File: config.mk
export PLATFORM = asap7
export DESIGN_NAME = urxd_crc_bl_p_flat
export DESIGN_NICKNAME = d
export VERILOG_FILES = /design/src/rtl/urxd_crc_bl_p_if.sv /design/src/rtl/urxd_crc_bl_p.sv /design/src/flat_wrapper.sv
export SDC_FILE = /design/constraint.sdc
export NUM_CORES = 1
export LEC_CHECK = 0
export ABC_AREA = 1
export BUFFER_PORTS_ARGS = -buffer_cell BUFx2_ASAP7_75t_R
export CAP_MARGIN = 20
export CORE_ASPECT_RATIO = 1.25
export CORE_MARGIN = 1
export CORE_UTILIZATION = 36
export CORNER = BC
export DETAILED_ROUTE_END_ITERATION = 6
export GPL_TIMING_DRIVEN = 0
export PLACE_DENSITY = 0.66
export SLEW_MARGIN = 20
export SYNTH_ARGS = -nofsm -noshare
export SYNTH_HDL_FRONTEND = slang
export SYNTH_SLANG_ARGS = --single-unit
File: constraint.sdc
# times in ps, capacitances in fF
create_clock -name clk -period 211 [get_ports clk]
set_clock_uncertainty 15 [all_clocks]
set_input_delay 10.55 -clock clk [delete_from_list [all_inputs] [get_ports clk]]
set_output_delay 10.55 -clock clk [all_outputs]
set_load 2 [all_outputs]
File: src/rtl/urxd_crc_bl_p_if.sv
// urxd_crc_bl_p_if: UART line plus block-receiver status/write bus
interface urxd_crc_bl_p_if #(parameter int ADR_W = 16, parameter int LEN_W = 8);
  logic             urxd;
  logic [7:0]       com;
  logic [LEN_W-1:0] lbl;
  logic [ADR_W-1:0] wr_adr;
  logic [7:0]       rx_dat;
  logic             ok_rx_byte;
  logic             ce_wr_dat;
  logic             en_rx_bl;
  logic [LEN_W-1:0] cb_byte;
  logic [15:0]      crc;
  logic             ok_rx_bl;
  logic             err_crc;
  logic             err_frame;
  modport master (input urxd, output com, lbl, wr_adr, rx_dat, ok_rx_byte, ce_wr_dat,
                  en_rx_bl, cb_byte, crc, ok_rx_bl, err_crc, err_frame);
  modport slave  (output urxd, input com, lbl, wr_adr, rx_dat, ok_rx_byte, ce_wr_dat,
                  en_rx_bl, cb_byte, crc, ok_rx_bl, err_crc, err_frame);
endinterface

File: src/rtl/urxd_crc_bl_p.sv
// urxd_crc_bl_p: UART block receiver with CRC-16 check and write strobes; URXD_PARITY_EN adds even parity
module urxd_crc_bl_p #(
  parameter int          NT       = 434,
  parameter int          ADR_W    = 16,
  parameter int          LEN_W    = 8,
  parameter int          PAUSE    = 10,
  parameter logic [15:0] CRC_POLY = 16'hA001,
  parameter logic [15:0] CRC_INIT = 16'hFFFF
) (
  input logic clk,
  input logic rst,
  urxd_crc_bl_p_if.master bus
);
  localparam int AB = ADR_W / 8;
  localparam int CW = $clog2(NT);
  localparam int PW = $clog2(PAUSE + 1);
  localparam logic [2:0] IDLE  = 3'd0;
  localparam logic [2:0] START = 3'd1;
  localparam logic [2:0] DATA  = 3'd2;
`ifdef URXD_PARITY_EN
  localparam logic [2:0] PAR   = 3'd3;
`endif
  localparam logic [2:0] STOP  = 3'd4;
  localparam logic [2:0] BRK   = 3'd5;
  logic s0, s1, s2;
  logic [2:0] st;
  logic [CW-1:0] cnt;
  logic [2:0] bcnt;
  logic [PW-1:0] pcnt;
  logic [LEN_W-1:0] wr_cnt, lbl, cb;
  logic [7:0] com, rx_dat;
  logic [ADR_W-1:0] wr_adr;
  logic [15:0] crc;
  logic ok_rx_byte, en, ok_rx_bl, err_crc, err_frame;
`ifdef URXD_PARITY_EN
  logic par_err;
`endif
  logic fall, bit_end, half, bl_end, data_ph, ce, stop_ok;
  logic [15:0] crc_nx;
  always_comb begin
    fall    = s2 & ~s1;
    bit_end = cnt == CW'(NT - 1);
    half    = cnt == CW'(NT / 2);
    bl_end  = en && st == IDLE && pcnt == PW'(PAUSE);
    data_ph = cb >= LEN_W'(2 + AB);
    ce      = ok_rx_byte && data_ph && (com == 8'h00 || com == 8'h01) && wr_cnt < lbl;
    crc_nx  = {1'b0, crc[15:1]} ^ ((crc[0] ^ s1) ? CRC_POLY : 16'h0000);
`ifdef URXD_PARITY_EN
    stop_ok = s1 & ~par_err;
`else
    stop_ok = s1;
`endif
  end
  always_ff @(posedge clk) begin
    if (rst) begin
      {s0, s1, s2} <= 3'b111;
      st <= IDLE;
      cnt <= '0;
      bcnt <= '0;
      pcnt <= '0;
      wr_cnt <= '0;
      lbl <= '0;
      cb <= '0;
      com <= '0;
      rx_dat <= '0;
      wr_adr <= '0;
      crc <= CRC_INIT;
      {ok_rx_byte, en, ok_rx_bl, err_crc, err_frame} <= '0;
`ifdef URXD_PARITY_EN
      par_err <= 1'b0;
`endif
    end else begin
      s0 <= bus.urxd;
      s1 <= s0;
      s2 <= s1;
      {ok_rx_byte, ok_rx_bl, err_crc, err_frame} <= '0;
      cnt <= cnt + 1'b1;
      case (st)
        IDLE:
          if (fall) begin
            st <= START;
            cnt <= '0;
            pcnt <= '0;
          end else if (bit_end) begin
            cnt <= '0;
            if (en) pcnt <= pcnt + 1'b1;
          end
        START:
          if (half) begin
            st <= s1 ? IDLE : DATA;
            cnt <= '0;
            bcnt <= '0;
            if (!s1 && !en) begin
              en <= 1'b1;
              crc <= CRC_INIT;
            end
          end
        DATA:
          if (bit_end) begin
            cnt <= '0;
            rx_dat <= {s1, rx_dat[7:1]};
            crc <= crc_nx;
            bcnt <= bcnt + 1'b1;
`ifdef URXD_PARITY_EN
            if (bcnt == 3'd7) st <= PAR;
`else
            if (bcnt == 3'd7) st <= STOP;
`endif
          end
`ifdef URXD_PARITY_EN
        PAR:
          if (bit_end) begin
            cnt <= '0;
            par_err <= s1 ^ (^rx_dat);
            st <= STOP;
          end
`endif
        STOP:
          if (bit_end) begin
            cnt <= '0;
            if (stop_ok) begin
              ok_rx_byte <= 1'b1;
              st <= IDLE;
            end else begin
              err_frame <= 1'b1;
              en <= 1'b0;
              cb <= '0;
              st <= BRK;
            end
          end
        BRK: begin
          cnt <= s1 ? cnt + 1'b1 : '0;
          if (s1 && bit_end) begin
            cnt <= '0;
            st <= IDLE;
          end
        end
        default: st <= IDLE;
      endcase
      // field decode sees cb as it stood when the byte arrived
      if (ok_rx_byte) begin
        if (cb != '1) cb <= cb + 1'b1;
        if (cb == '0) begin
          com <= rx_dat;
          wr_cnt <= '0;
        end else if (cb == LEN_W'(1)) lbl <= rx_dat;
        else if (!data_ph) wr_adr <= (wr_adr << 8) | ADR_W'(rx_dat);
      end
      if (ce) begin
        wr_cnt <= wr_cnt + 1'b1;
        wr_adr <= wr_adr + 1'b1;
      end
      if (bl_end) begin
        en <= fall;
        cb <= '0;
        pcnt <= '0;
        if (crc == 16'h0000 && cb >= LEN_W'(4 + AB)) ok_rx_bl <= 1'b1;
        else err_crc <= 1'b1;
        if (fall) crc <= CRC_INIT;
      end
    end
  end
  assign bus.com        = com;
  assign bus.lbl        = lbl;
  assign bus.wr_adr     = wr_adr;
  assign bus.rx_dat     = rx_dat;
  assign bus.ok_rx_byte = ok_rx_byte;
  assign bus.ce_wr_dat  = ce;
  assign bus.en_rx_bl   = en;
  assign bus.cb_byte    = cb;
  assign bus.crc        = crc;
  assign bus.ok_rx_bl   = ok_rx_bl;
  assign bus.err_crc    = err_crc;
  assign bus.err_frame  = err_frame;
endmodule

File: src/flat_wrapper.sv
// flat-port wrapper written by rule: the top's interface ports become plain ports
module urxd_crc_bl_p_flat 
#(
  parameter int          NT       = 434,
  parameter int          ADR_W    = 16,
  parameter int          LEN_W    = 8,
  parameter int          PAUSE    = 10,
  parameter logic [15:0] CRC_POLY = 16'hA001,
  parameter logic [15:0] CRC_INIT = 16'hFFFF
)
  (clk, rst, bus_urxd, bus_com, bus_lbl, bus_wr_adr, bus_rx_dat, bus_ok_rx_byte, bus_ce_wr_dat, bus_en_rx_bl, bus_cb_byte, bus_crc, bus_ok_rx_bl, bus_err_crc, bus_err_frame);
  urxd_crc_bl_p_if #(.ADR_W(ADR_W), .LEN_W(LEN_W)) bus_i ();
  input logic clk;
  input logic rst;
  input wire logic [$bits(bus_i.urxd)-1:0] bus_urxd;
  output wire logic [$bits(bus_i.com)-1:0] bus_com;
  output wire logic [$bits(bus_i.lbl)-1:0] bus_lbl;
  output wire logic [$bits(bus_i.wr_adr)-1:0] bus_wr_adr;
  output wire logic [$bits(bus_i.rx_dat)-1:0] bus_rx_dat;
  output wire logic [$bits(bus_i.ok_rx_byte)-1:0] bus_ok_rx_byte;
  output wire logic [$bits(bus_i.ce_wr_dat)-1:0] bus_ce_wr_dat;
  output wire logic [$bits(bus_i.en_rx_bl)-1:0] bus_en_rx_bl;
  output wire logic [$bits(bus_i.cb_byte)-1:0] bus_cb_byte;
  output wire logic [$bits(bus_i.crc)-1:0] bus_crc;
  output wire logic [$bits(bus_i.ok_rx_bl)-1:0] bus_ok_rx_bl;
  output wire logic [$bits(bus_i.err_crc)-1:0] bus_err_crc;
  output wire logic [$bits(bus_i.err_frame)-1:0] bus_err_frame;
  assign bus_i.urxd = bus_urxd;
  assign bus_com = bus_i.com;
  assign bus_lbl = bus_i.lbl;
  assign bus_wr_adr = bus_i.wr_adr;
  assign bus_rx_dat = bus_i.rx_dat;
  assign bus_ok_rx_byte = bus_i.ok_rx_byte;
  assign bus_ce_wr_dat = bus_i.ce_wr_dat;
  assign bus_en_rx_bl = bus_i.en_rx_bl;
  assign bus_cb_byte = bus_i.cb_byte;
  assign bus_crc = bus_i.crc;
  assign bus_ok_rx_bl = bus_i.ok_rx_bl;
  assign bus_err_crc = bus_i.err_crc;
  assign bus_err_frame = bus_i.err_frame;
  urxd_crc_bl_p #(.NT(NT), .ADR_W(ADR_W), .LEN_W(LEN_W), .PAUSE(PAUSE), .CRC_POLY(CRC_POLY), .CRC_INIT(CRC_INIT)) u_core (.clk(clk), .rst(rst), .bus(bus_i));
endmodule
==> implementation parameters, run 1 <==
Parameter                              Value

Drt
  Number of search-and-repair iterations in the first detailed-routing pass ... 4
  Final routed wirelength across all metal layers ... 1820 um
  DRC violations left ... 0
  M3 Wirelength ... 968 um
  Vias per std cell ... 6.25
  DR vias ... 6166
  M4 routed wirelength ... 97 um
  M2 wire length ... 702 um
  Routed Antenna Nets ... 0
  Starting DRT DRC Count ... 87
  Routed wire length per instance ... 1.85 um

Die
  Effective utilization at floorplan ... 36.8%
  Area of the die ... 306 sq um
  IO Pins ... 73
  Core Rows ... 63
  Die extent in y ... 19.3 um
  Core region area ... 235 sq um
  Die width ... 15.9 um

Clock network
  Maximum clock insertion buffer count ... 2
  Sinks on the clock net ... 99
  CTS tree ... done
  Clock latency on the worst-skew pair ... 51 ps
  Root cell of the clock tree ... BUFx4_ASAP7_75t_R
  Maximum level of the CTS H-tree ... 3
  Number of clock buffers inserted by TritonCTS ... 9
  Clock-pin slew on the worst setup and hold paths ... 23 ps

Synth
  Synth top area share ... 33.4%
  Cell Area, Synth ... 86.4 sq um
  Synthesis warning total ... 1
  Nets in the synthesized netlist ... 702
  Sequential area share after synthesis ... 33.4%
  Mean instance size in the synthesized netlist ... 0.124 sq um
  Cell type with the highest aggregate area in the netlist ... DFFHQNx1_ASAP7_75t_R
  Flip-flop cell with the highest count after synthesis ... DFFHQNx1_ASAP7_75t_R
  Most used standard cell by instance count after synthesis ... NAND2x1_ASAP7_75t_R
  Leading post-synthesis cells by cell area ... DFFHQNx1_ASAP7_75t_R 33%, NAND2x1_ASAP7_75t_R 11%, AOI21x1_ASAP7_75t_R 6.1%, INVx1_ASAP7_75t_R 5.4%, NOR2x1_ASAP7_75t_R 5.3%
  Unique cell type count in the Yosys netlist ... 34
  Number of instances in the synthesized netlist ... 699
  Share of async-settable or async-resettable flops after synthesis ... 0%
  Count of state elements after synthesis ... 99
  Leading post-synthesis cells by instance count ... 110 x NAND2x1_ASAP7_75t_R, 106 x INVx1_ASAP7_75t_R, 99 x DFFHQNx1_ASAP7_75t_R, 52 x NOR2x1_ASAP7_75t_R, 45 x AOI21x1_ASAP7_75t_R

STA
  Fmax achieved ... 4.28 GHz
  Portion of the clock cycle consumed by the worst path in the final layout ... 111%
  Pins Over Slew Limit ... 0
  Worst-case setup margin in the final layout ... -22.4 ps
  Setup repair after global routing missed its margin ... yes
  Min Clock Period, post-route ... 233 ps
  Worst Max-Slew Pin Slew ... 58.8 ps
  Final setup violation count ... 42
  Number of hold violations in the final report ... 0
  Worst rel slew slack ... 81.6%

Critical path
  Length in cells of the worst reg-to-reg path ... 12
  Worst Setup End Kind ... primary output
  Critical path required time ... 185 ps
  Nature of the critical path startpoint ... flip-flop
  Type of the setup path with the least slack ... flip-flop to primary output
  Arrival time of data at the critical path endpoint ... 208 ps
  Critical path fanouts, max ... 4

Power
  Total power after layout ... 1.53 mW
  Int Power ... 1.17 mW
  Static leakage ... 85.7 nW
  Worst vdd rail ir drop ... 0.00559 V
  Power Density ... 14000 nW/um^2
  Power share of the sequential group ... 47.2%
  Gate power share ... 10.3%
  Part of the total power dissipated in the clock network ... 42.5%
  Net load switching power ... 0.356 mW
  Net Sw Frac ... 23.3%

Global routing
  Largest net degree at the start of global routing ... 20
  First-pass GRT wire length ... 2860 um
  Number of global-route vias before repair ... 5947
  Overall track demand over capacity in global routing ... 7.31%
  Global route total overflow ... 0

Placed design
  Post-placement cell area ... 96.4 sq um
  Number of buffers added on ports ... 71
  Gp weighted congestion ... 0.547
  Estimated wirelength of the detail-placed design ... 1330 um

Status
  Violated checks ... negative setup slack
  Run status ... complete, but fails checks

Hold path
  Count of cells along the worst hold path ... 7
  Type of the tightest min-delay check ... input pin to flip-flop

Finish
  Design area ... 109 sq um
  Number of antenna cells inserted ... 0
  Fraction of final layout cells with drive strength greater than 1 ... 42.4%
  Synthesis-to-finish area growth ... 26.5%
  Final Net Count ... 860

Job
  # Max-Cap Violations ... 0
-- sequential cells by signal, summed over array words and instances, names as in the netlist, 8 cells and up --
signal and flops:
u_core.bus.com 8, u_core.bus.crc 16, u_core.bus.cb_byte 8, u_core.bus.wr_adr 16
u_core.wr_cnt 8, u_core.bus.lbl 8, u_core.bus.rx_dat 8, u_core.cnt 9
-- area by class of cell --
class	count	area [sq um]
fill	1181	126
multi-input combinational	453	51.4
sequential	99	29.0
timing repair buffer	148	13.2
inverter	120	5.60
tap	126	3.67
buffer	26	3.51
clock buffer	14	2.90
clock inverter	1	0.102
-- worst max-delay path, cell delays in order (launching register included) --
cell and delay (ps):
DFFHQNx1_ASAP7_75t_R 49, INVx2_ASAP7_75t_R 14, NOR2x2_ASAP7_75t_R 10, NAND2x2_ASAP7_75t_R 13, NOR2x2_ASAP7_75t_R 12, INVx2_ASAP7_75t_R 7, NAND2x1_ASAP7_75t_R 7, AOI21x1_ASAP7_75t_R 14
BUFx6f_ASAP7_75t_R 15, BUFx6f_ASAP7_75t_R 11
-- power groups by stage --
stage                     registers (mW)  clock network (mW)  logic [mW]
final                              0.721               0.650       0.157
after global routing               0.722               0.673       0.165
after CTS                          0.721               0.654       0.151
after detailed placement           0.753                   0       0.125
after global placement             0.754                   0       0.125
after floorplan                    0.753                   0       0.112
-- timing repair --
item                                    in CTS  in global routing
cloned                                       2                  2
resized for setup                           27                 30
hold endpoints to repair                    47                  0
hold buffers                                 6                  0
setup buffers                               47                 21
endpoints found under the setup margin      81                 76
pin swaps                                   15                 23
-- worst paths after layout --
check | start | endpoint | slack, ps
worst min-delay path | rst | u_core.pcnt[1]$_SDFFE_PP0P_ | 1
worst min register to register | u_core.s0$_SDFF_PP1_ | u_core.s1$_SDFF_PP1_ | 17
worst max register to register | u_core.bus.cb_byte[6]$_SDFF_PP0_ | u_core.wr_cnt[7]$_SDFFE_PP0P_ | -20
worst max-delay path | u_core.bus.cb_byte[6]$_SDFF_PP0_ | bus_ce_wr_dat | -22
-- per-layer routing --
metal | track usage (%) | vias up | share of wire (%)
M1 | - | 2545 | -
M2 | 15.4 | 3348 | 38
M3 | 16.1 | 212 | 53
M4 | 1.66 | 61 | 5.3
M5 | 1.99 | 0 | 3.1
M6 | 0 | 0 | 0
M7 | 0 | - | 0
-- layout by cell type, fill, tap and decap left out, drive strengths merged, types with 21 or more instances in the layout --
cell type,instances
NAND2,124
NOR2,56
BUF,188
INV,121
AOI21,45
DFFHQN,99
XOR2,21
NAND3,23
AO21,24
OA21,37
OAI21,29
-- metrics by stage --
stage	TNS [ps]	utilization (%)	instances	hold WS (ps)	worst slack, ps
after CTS	-404	44.9	965	0.0887	-22.7
final	-591	46.5	987	1.08	-22.4
after global routing	-897	46.5	987	2.06	-32.5
after floorplan	-246	-	699	0.101	-10.1
after detailed placement	-1184	41.0	896	12.3	-26.6
after global placement	-1146	41.0	896	12.5	-27.3
-- cells by family (layout without fill, tap and decap cells) --
logic type | after synthesis | in the layout | synth area share (%)
AO/OA/AOI/OAI | 156 | 156 | 20.0
XOR/XNOR | 26 | 26 | 4.82
adder cells (fa/ha/maj) | 2 | 2 | 0.304
buffers and inverters | 147 | 309 | 9.77
flip-flops | 99 | 99 | 33.4
AND/OR/NAND/NOR | 269 | 269 | 31.7
(Power assumes the default switching activity.)
==> inputs of run 2 (changes only) <==
--- a/config.mk
+++ b/config.mk
@@ -7,12 +7,13 @@
 export LEC_CHECK = 0
 export ABC_AREA = 1
 export BUFFER_PORTS_ARGS = -buffer_cell BUFx2_ASAP7_75t_R
-export CAP_MARGIN = 20
+export CAP_MARGIN = 40
 export CORE_ASPECT_RATIO = 1.25
 export CORE_MARGIN = 1
 export CORE_UTILIZATION = 36
 export CORNER = BC
 export DETAILED_ROUTE_END_ITERATION = 6
+export GPL_ROUTABILITY_DRIVEN = 0
 export GPL_TIMING_DRIVEN = 0
 export PLACE_DENSITY = 0.66
 export SLEW_MARGIN = 20
==> constraint.sdc (replaced) <==
# times in ps, capacitances in fF
create_clock -name clk -period 211 [get_ports clk]
set_clock_uncertainty 15 [all_clocks]
set_input_delay 10.55 -clock clk [delete_from_list [all_inputs] [get_ports clk]]
set_output_delay 10.55 -clock clk [all_outputs]
set_load 10 [all_outputs]
==> run 2 against run 1 <==
  * The flow still finishes with violations (negative setup slack)
  * Routed wire length grew 0.55%
  * Sequential power about the same
  * Sequential cell count did not move
  * Critical endpoint unchanged
  * Fmax is 3.0% lower
  * Register-to-register slack got worse by 5 ps
  * Power decreased by 11%
  * Non-clock buffer count decreased by 5
  * Clock power decreased by 26%
  * Cell area is 0.72% lower
  * Via count is 0.68% higher
  * Highest routed layer unchanged
  * First-iteration DRC count decreased by 9.2%
  * Worst hold slack improved by 2.6 ps
  * Largest power group unchanged
==> implementation parameters, run 2 (synthesis results as in run 1) <==
Parameter                              Value

Status
  Run status ... complete, but fails checks
  Violated checks ... negative setup slack

Power
  Power Density ... 12500 nW/um^2
  Total power after layout ... 1.36 mW
  Static leakage ... 84.3 nW
  Worst vdd rail ir drop ... 0.00449 V

Finish
  Synthesis-to-finish area growth ... 25.6%
  Area of all sequential standard cells ... 29.0 sq um
  Fraction of final layout cells with drive strength greater than 1 ... 42.4%
  Leading registers by flop count ... u_core.bus.crc (16), u_core.bus.wr_adr (16), u_core.cnt (9)
  Final Net Count ... 855
  Post-route insts no fill ... 983
  Final Core Density ... 46.2%
  Commonest non-fill, non-tap cells in the layout ... 102 x NAND2x1_ASAP7_75t_R, 97 x INVx1_ASAP7_75t_R, 87 x DFFHQNx1_ASAP7_75t_R, 84 x BUFx2_ASAP7_75t_R, 53 x BUFx3_ASAP7_75t_R
  Number of antenna cells inserted ... 0
  Filler cell count ... 1213
  Most common cell after layout, fill and taps aside ... NAND2x1_ASAP7_75t_R
  Design area ... 109 sq um
  Combined area of the multi-input logic cells ... 51.3 sq um

Clock network
  Maximum level of the CTS H-tree ... 3
  Number of clock buffers inserted by TritonCTS ... 9
  Maximum clock insertion buffer count ... 2
  Clock-pin slew on the worst setup and hold paths ... 26 ps
  Sinks on the clock net ... 99
  Clock latency on the worst-skew pair ... 53 ps
  CTS tree ... done
  Root cell of the clock tree ... BUFx4_ASAP7_75t_R

Global routing
  Number of global-route vias before repair ... 6022
  Global route total overflow ... 0
  First-pass GRT wire length ... 2910 um
  Overall track demand over capacity in global routing ... 7.51%
  Largest net degree at the start of global routing ... 19

Critical path
  Nature of the critical path startpoint ... flip-flop
  Arrival time of data at the critical path endpoint ... 215 ps
  Type of the setup path with the least slack ... flip-flop to primary output
  Critical path fanouts, max ... 3
  Reg2reg start ... u_core.bus.cb_byte[4]$_SDFF_PP0_
  Worst Setup End Kind ... primary output
  Worst setup path startpoint ... u_core.bus.lbl[5]$_SDFFE_PP0P_
  Critical path required time ... 185 ps

STA
  Worst-case setup margin in the final layout ... -29.7 ps
  Worst Max-Slew Pin Slew ... 56.0 ps
  Final setup TNS ... -444 ps
  Final hold slack ... 3.67 ps
  Final setup violation count ... 25
  Pins Over Slew Limit ... 0
  Setup repair after global routing missed its margin ... yes
  Worst rel slew slack ... 82.5%
  Fmax achieved ... 4.15 GHz
  Number of hold violations in the final report ... 0
  Min Clock Period, post-route ... 241 ps
  Portion of the clock cycle consumed by the worst path in the final layout ... 114%

Die
  Core Rows ... 63
  IO Pins ... 73
  Core region area ... 235 sq um
  Area of the die ... 306 sq um
  Die width ... 15.9 um
  Effective utilization at floorplan ... 36.8%
  Die extent in y ... 19.3 um

Drt
  DRC violations left ... 0
  Vias per std cell ... 6.32
  Routed Antenna Nets ... 0
  Routed wire length per instance ... 1.87 um
  Starting DRT DRC Count ... 79
  Final routed wirelength across all metal layers ... 1830 um
  Number of search-and-repair iterations in the first detailed-routing pass ... 4
  DR vias ... 6208

Placed design
  Estimated wirelength of the detail-placed design ... 1350 um
  Post-placement cell area ... 96.5 sq um
  Instance count after placement with tap cells included ... 896
  Worst slack, placed ... -29.3 ps
  Number of buffers added on ports ... 71

Hold path
  Type of the tightest min-delay check ... input pin to flip-flop
  Hold path startpoint ... bus_urxd

Job
  # Max-Cap Violations ... 0
## run 2: path summary, 6_finish.rpt
| check | endpoint | slack [ps] | cells past startpoint |
|---|---|---|---|
| worst max-delay path | bus_ce_wr_dat | -30 | 7 |
| worst min-delay path | u_core.s0$_SDFF_PP1_ | 4 | 6 |
| worst max register to register | u_core.bus.wr_adr[10]$_SDFFE_PP0P_ | -25 | 13 |
| worst min register to register | u_core.s1$_SDFF_PP1_ | 16 | 1 |
## run 2: power by group
part	internal [mW]	switching [mW]
clock network	0.192	0.286
registers	0.714	0.00760
logic	0.0683	0.0923
total	0.974	0.386
## run 2: routing by layer
layer  routed length [um]  GRT usage [%]  up-vias
M1                      -              -     2531
M2                    659           15.1     3381
M4                     97           1.51       65
M6                      0              0        0
M5                     59           2.35        0
M3                   1020           17.2      231
M7                      0              0        -
## run 2: cell type report
class | instances | area share (%)
Timing Repair Buffer | 144 | 12.1
Multi-Input combinational cell | 453 | 47.2
Clock buffer | 10 | 1.25
Tap cell | 126 | 3.38
Clock inverter | 6 | 0.980
Sequential cell | 99 | 26.7
Buffer | 25 | 3.02
Inverter | 120 | 5.29
## run 2: repair_timing
item,in CTS,in global routing
gates resized for setup,53,16
hold buffers,7,0
endpoints found under the hold margin,54,0
endpoints found under the setup margin,82,51
pin swaps,18,20
cloned,5,0
setup buffers,49,14
## run 2: worst max-delay path, cell delays in order (launching register included)
cell and delay, ps:
DFFHQNx1_ASAP7_75t_R 47, INVx3_ASAP7_75t_R 10, AND2x4_ASAP7_75t_R 16, OR4x1_ASAP7_75t_R 30
OAI21x1_ASAP7_75t_R 13, AOI21x1_ASAP7_75t_R 13, BUFx6f_ASAP7_75t_R 16, BUFx12f_ASAP7_75t_R 15
==> inputs of run 3 (changes only) <==
--- a/config.mk
+++ b/config.mk
@@ -12,6 +12,7 @@
 export CORE_MARGIN = 1
 export CORE_UTILIZATION = 36
 export CORNER = BC
+export CTS_BUF_LIST = BUFx8_ASAP7_75t_R BUFx16f_ASAP7_75t_R
 export DETAILED_ROUTE_END_ITERATION = 6
 export GPL_ROUTABILITY_DRIVEN = 0
 export GPL_TIMING_DRIVEN = 0
==> run 3 against run 2 <==
  * The run still ends with negative setup slack unresolved
  * Combinational power down 5%
  * Clock power up 17%
  * Non-clock buffer count down 7
  * Critical path type unchanged
  * Largest power group unchanged
  * Highest routed layer unchanged
==> implementation parameters, run 3 (synthesis results as in run 1) <==
Parameter                              Value

Status
  Run status ... complete, but fails checks
  Violated checks ... negative setup slack

Global routing
  Number of global-route vias before repair ... 5956
  Largest net degree at the start of global routing ... 19
  Global route total overflow ... 0
  Overall track demand over capacity in global routing ... 7.36%
  First-pass GRT wire length ... 2860 um

Drt
  Vias per std cell ... 6.31
  M4 routed wirelength ... 116 um
  DRC violations left ... 0
  Number of search-and-repair iterations in the first detailed-routing pass ... 4
  Routed Antenna Nets ... 0
  Highest Signal Layer ... M5
  Final routed wirelength across all metal layers ... 1800 um
  M3 Wirelength ... 982 um
  DR vias ... 6161
  Routed wire length per instance ... 1.84 um
  M2 wire length ... 631 um
  Starting DRT DRC Count ... 93

Placed design
  Instance count after placement with tap cells included ... 896
  Number of buffers added on ports ... 71
  Estimated wirelength of the detail-placed design ... 1350 um
  Worst slack, placed ... -29.3 ps

Critical path
  Nature of the critical path startpoint ... flip-flop
  Arrival time of data at the critical path endpoint ... 204 ps
  Register-to-register path setup slack ... -18 ps
  Worst Setup End Kind ... primary output
  Reg2reg start ... u_core.bus.lbl[5]$_SDFFE_PP0P_
  Length in cells of the worst reg-to-reg path ... 10
  Endpoint of the worst-slack reg-to-reg timing path ... u_core.bus.wr_adr[14]$_SDFFE_PP0P_
  Critical path fanouts, max ... 3
  Type of the setup path with the least slack ... flip-flop to primary output
  Critical path required time ... 185 ps

Clock network
  Root cell of the clock tree ... BUFx8_ASAP7_75t_R
  Clock latency on the worst-skew pair ... 45 ps
  CTS tree ... done
  Number of clock buffers inserted by TritonCTS ... 9
  Sinks on the clock net ... 99
  Maximum clock insertion buffer count ... 2
  Clock-pin slew on the worst setup and hold paths ... 17 ps
  Maximum level of the CTS H-tree ... 3

Power
  Part of the total power dissipated in the clock network ... 38.9%
  Power share of the sequential group ... 50.5%
  Total power after layout ... 1.44 mW
  Gate power share ... 10.6%
  Power Density ... 13400 nW/um^2
  Net load switching power ... 0.395 mW
  Net Sw Frac ... 27.5%
  Static leakage ... 81.7 nW
  Worst vdd rail ir drop ... 0.00510 V
  Int Power ... 1.04 mW

STA
  Portion of the clock cycle consumed by the worst path in the final layout ... 109%
  Worst rel slew slack ... 83.8%
  Worst Max-Slew Pin Slew ... 51.7 ps
  Min Clock Period, post-route ... 230 ps
  Pins Over Slew Limit ... 0
  Worst-case setup margin in the final layout ... -18.8 ps
  Fmax achieved ... 4.35 GHz
  Number of hold violations in the final report ... 0
  Setup repair after global routing missed its margin ... yes
  Final setup violation count ... 27

Finish
  Final Core Density ... 45.5%
  Number of antenna cells inserted ... 0
  Leading registers by flop count ... u_core.bus.crc (16), u_core.bus.wr_adr (16), u_core.cnt (9)
  Synthesis-to-finish area growth ... 23.9%
  Commonest non-fill, non-tap cells in the layout ... 101 x NAND2x1_ASAP7_75t_R, 98 x INVx1_ASAP7_75t_R, 88 x DFFHQNx1_ASAP7_75t_R, 83 x BUFx2_ASAP7_75t_R, 54 x BUFx3_ASAP7_75t_R
  Most common cell after layout, fill and taps aside ... NAND2x1_ASAP7_75t_R
  Final Net Count ... 848
  Fraction of final layout cells with drive strength greater than 1 ... 40.6%
  Post-route insts no fill ... 976

Die
  Core Rows ... 63
  Effective utilization at floorplan ... 36.8%
  Die extent in y ... 19.3 um
  Area of the die ... 306 sq um
  Die width ... 15.9 um
  Core region area ... 235 sq um
  IO Pins ... 73

Hold path
  Hold path startpoint ... rst
  Sink of the worst hold path ... u_core.bus.wr_adr[15]$_SDFFE_PP0P_
  Type of the tightest min-delay check ... input pin to flip-flop
  Count of cells along the worst hold path ... 4

Job
  # Max-Cap Violations ... 0
[run 3: cell type report]
cell class                 count  area, sq um
fill                        1211          128
multi-input combinational    453         50.5
sequential                    99         29.0
timing repair buffer         138         12.2
inverter                     120         5.74
tap                          126         3.67
buffer                        24         2.99
clock buffer                  10         1.90
clock inverter                 6         1.06
[run 3: critical path, cell delays in order (launching register included)]
cell,delay (ps)
DFFHQNx1_ASAP7_75t_R,45
INVx3_ASAP7_75t_R,10
AND2x4_ASAP7_75t_R,16
OR4x1_ASAP7_75t_R,30
OAI21x1_ASAP7_75t_R,13
AOI21x1_ASAP7_75t_R,12
BUFx6f_ASAP7_75t_R,16
BUFx12f_ASAP7_75t_R,15
[run 3: worst max-delay path by stage]
stage / startpoint / end / slack, ps / cells after the start
detailed placement: u_core.bus.cb_byte[4]$_SDFF_PP0_ / u_core.wr_cnt[3]$_SDFFE_PP0P_ / -29 / 10
floorplan: u_core.bus.lbl[4]$_SDFFE_PP0P_ / u_core.bus.wr_adr[10]$_SDFFE_PP0P_ / -17 / 11
global placement: u_core.bus.cb_byte[4]$_SDFF_PP0_ / u_core.wr_cnt[3]$_SDFFE_PP0P_ / -30 / 10
global route: u_core.bus.lbl[5]$_SDFFE_PP0P_ / bus_ce_wr_dat / -28 / 9
CTS: u_core.bus.lbl[5]$_SDFFE_PP0P_ / bus_ce_wr_dat / -19 / 9
finish: u_core.bus.lbl[5]$_SDFFE_PP0P_ / bus_ce_wr_dat / -19 / 7
[run 3: stage by stage]
stage | cell area (sq um) | setup TNS [ps] | hold slack [ps]
6_report | 107 | -307 | 4.27
4_1_cts | 105 | -253 | 3.34
5_1_grt | 107 | -491 | 4.19
3_5_place_dp | 96.5 | -1297 | 11.8
2_1_floorplan | 87.7 | -526 | 0.101
3_3_place_gp | 96.5 | -1300 | 12.0
[run 3: power groups by stage]
stage / registers [mW] / logic (mW) / clock network [mW]
global route: 0.725 / 0.160 / 0.587
CTS: 0.726 / 0.148 / 0.563
detailed placement: 0.754 / 0.129 / 0
global placement: 0.754 / 0.129 / 0
finish: 0.725 / 0.153 / 0.558
floorplan: 0.753 / 0.117 / 0
[run 3: layer usage]
metal  up-vias  track usage, %
M5           0            2.42
M2        3328            14.7
M7           -               0
M6           0               0
M1        2522               -
M3         242            16.7
M4          69            1.65
[run 3: timing repair]
action                                  CTS  global route
gates cloned                              3             2
hold buffers                              6             0
setup buffers                            44            12
resized for setup                        31            20
endpoints found under the setup margin   80            47
pin swaps                                32            21
endpoints found under the hold margin    31             0
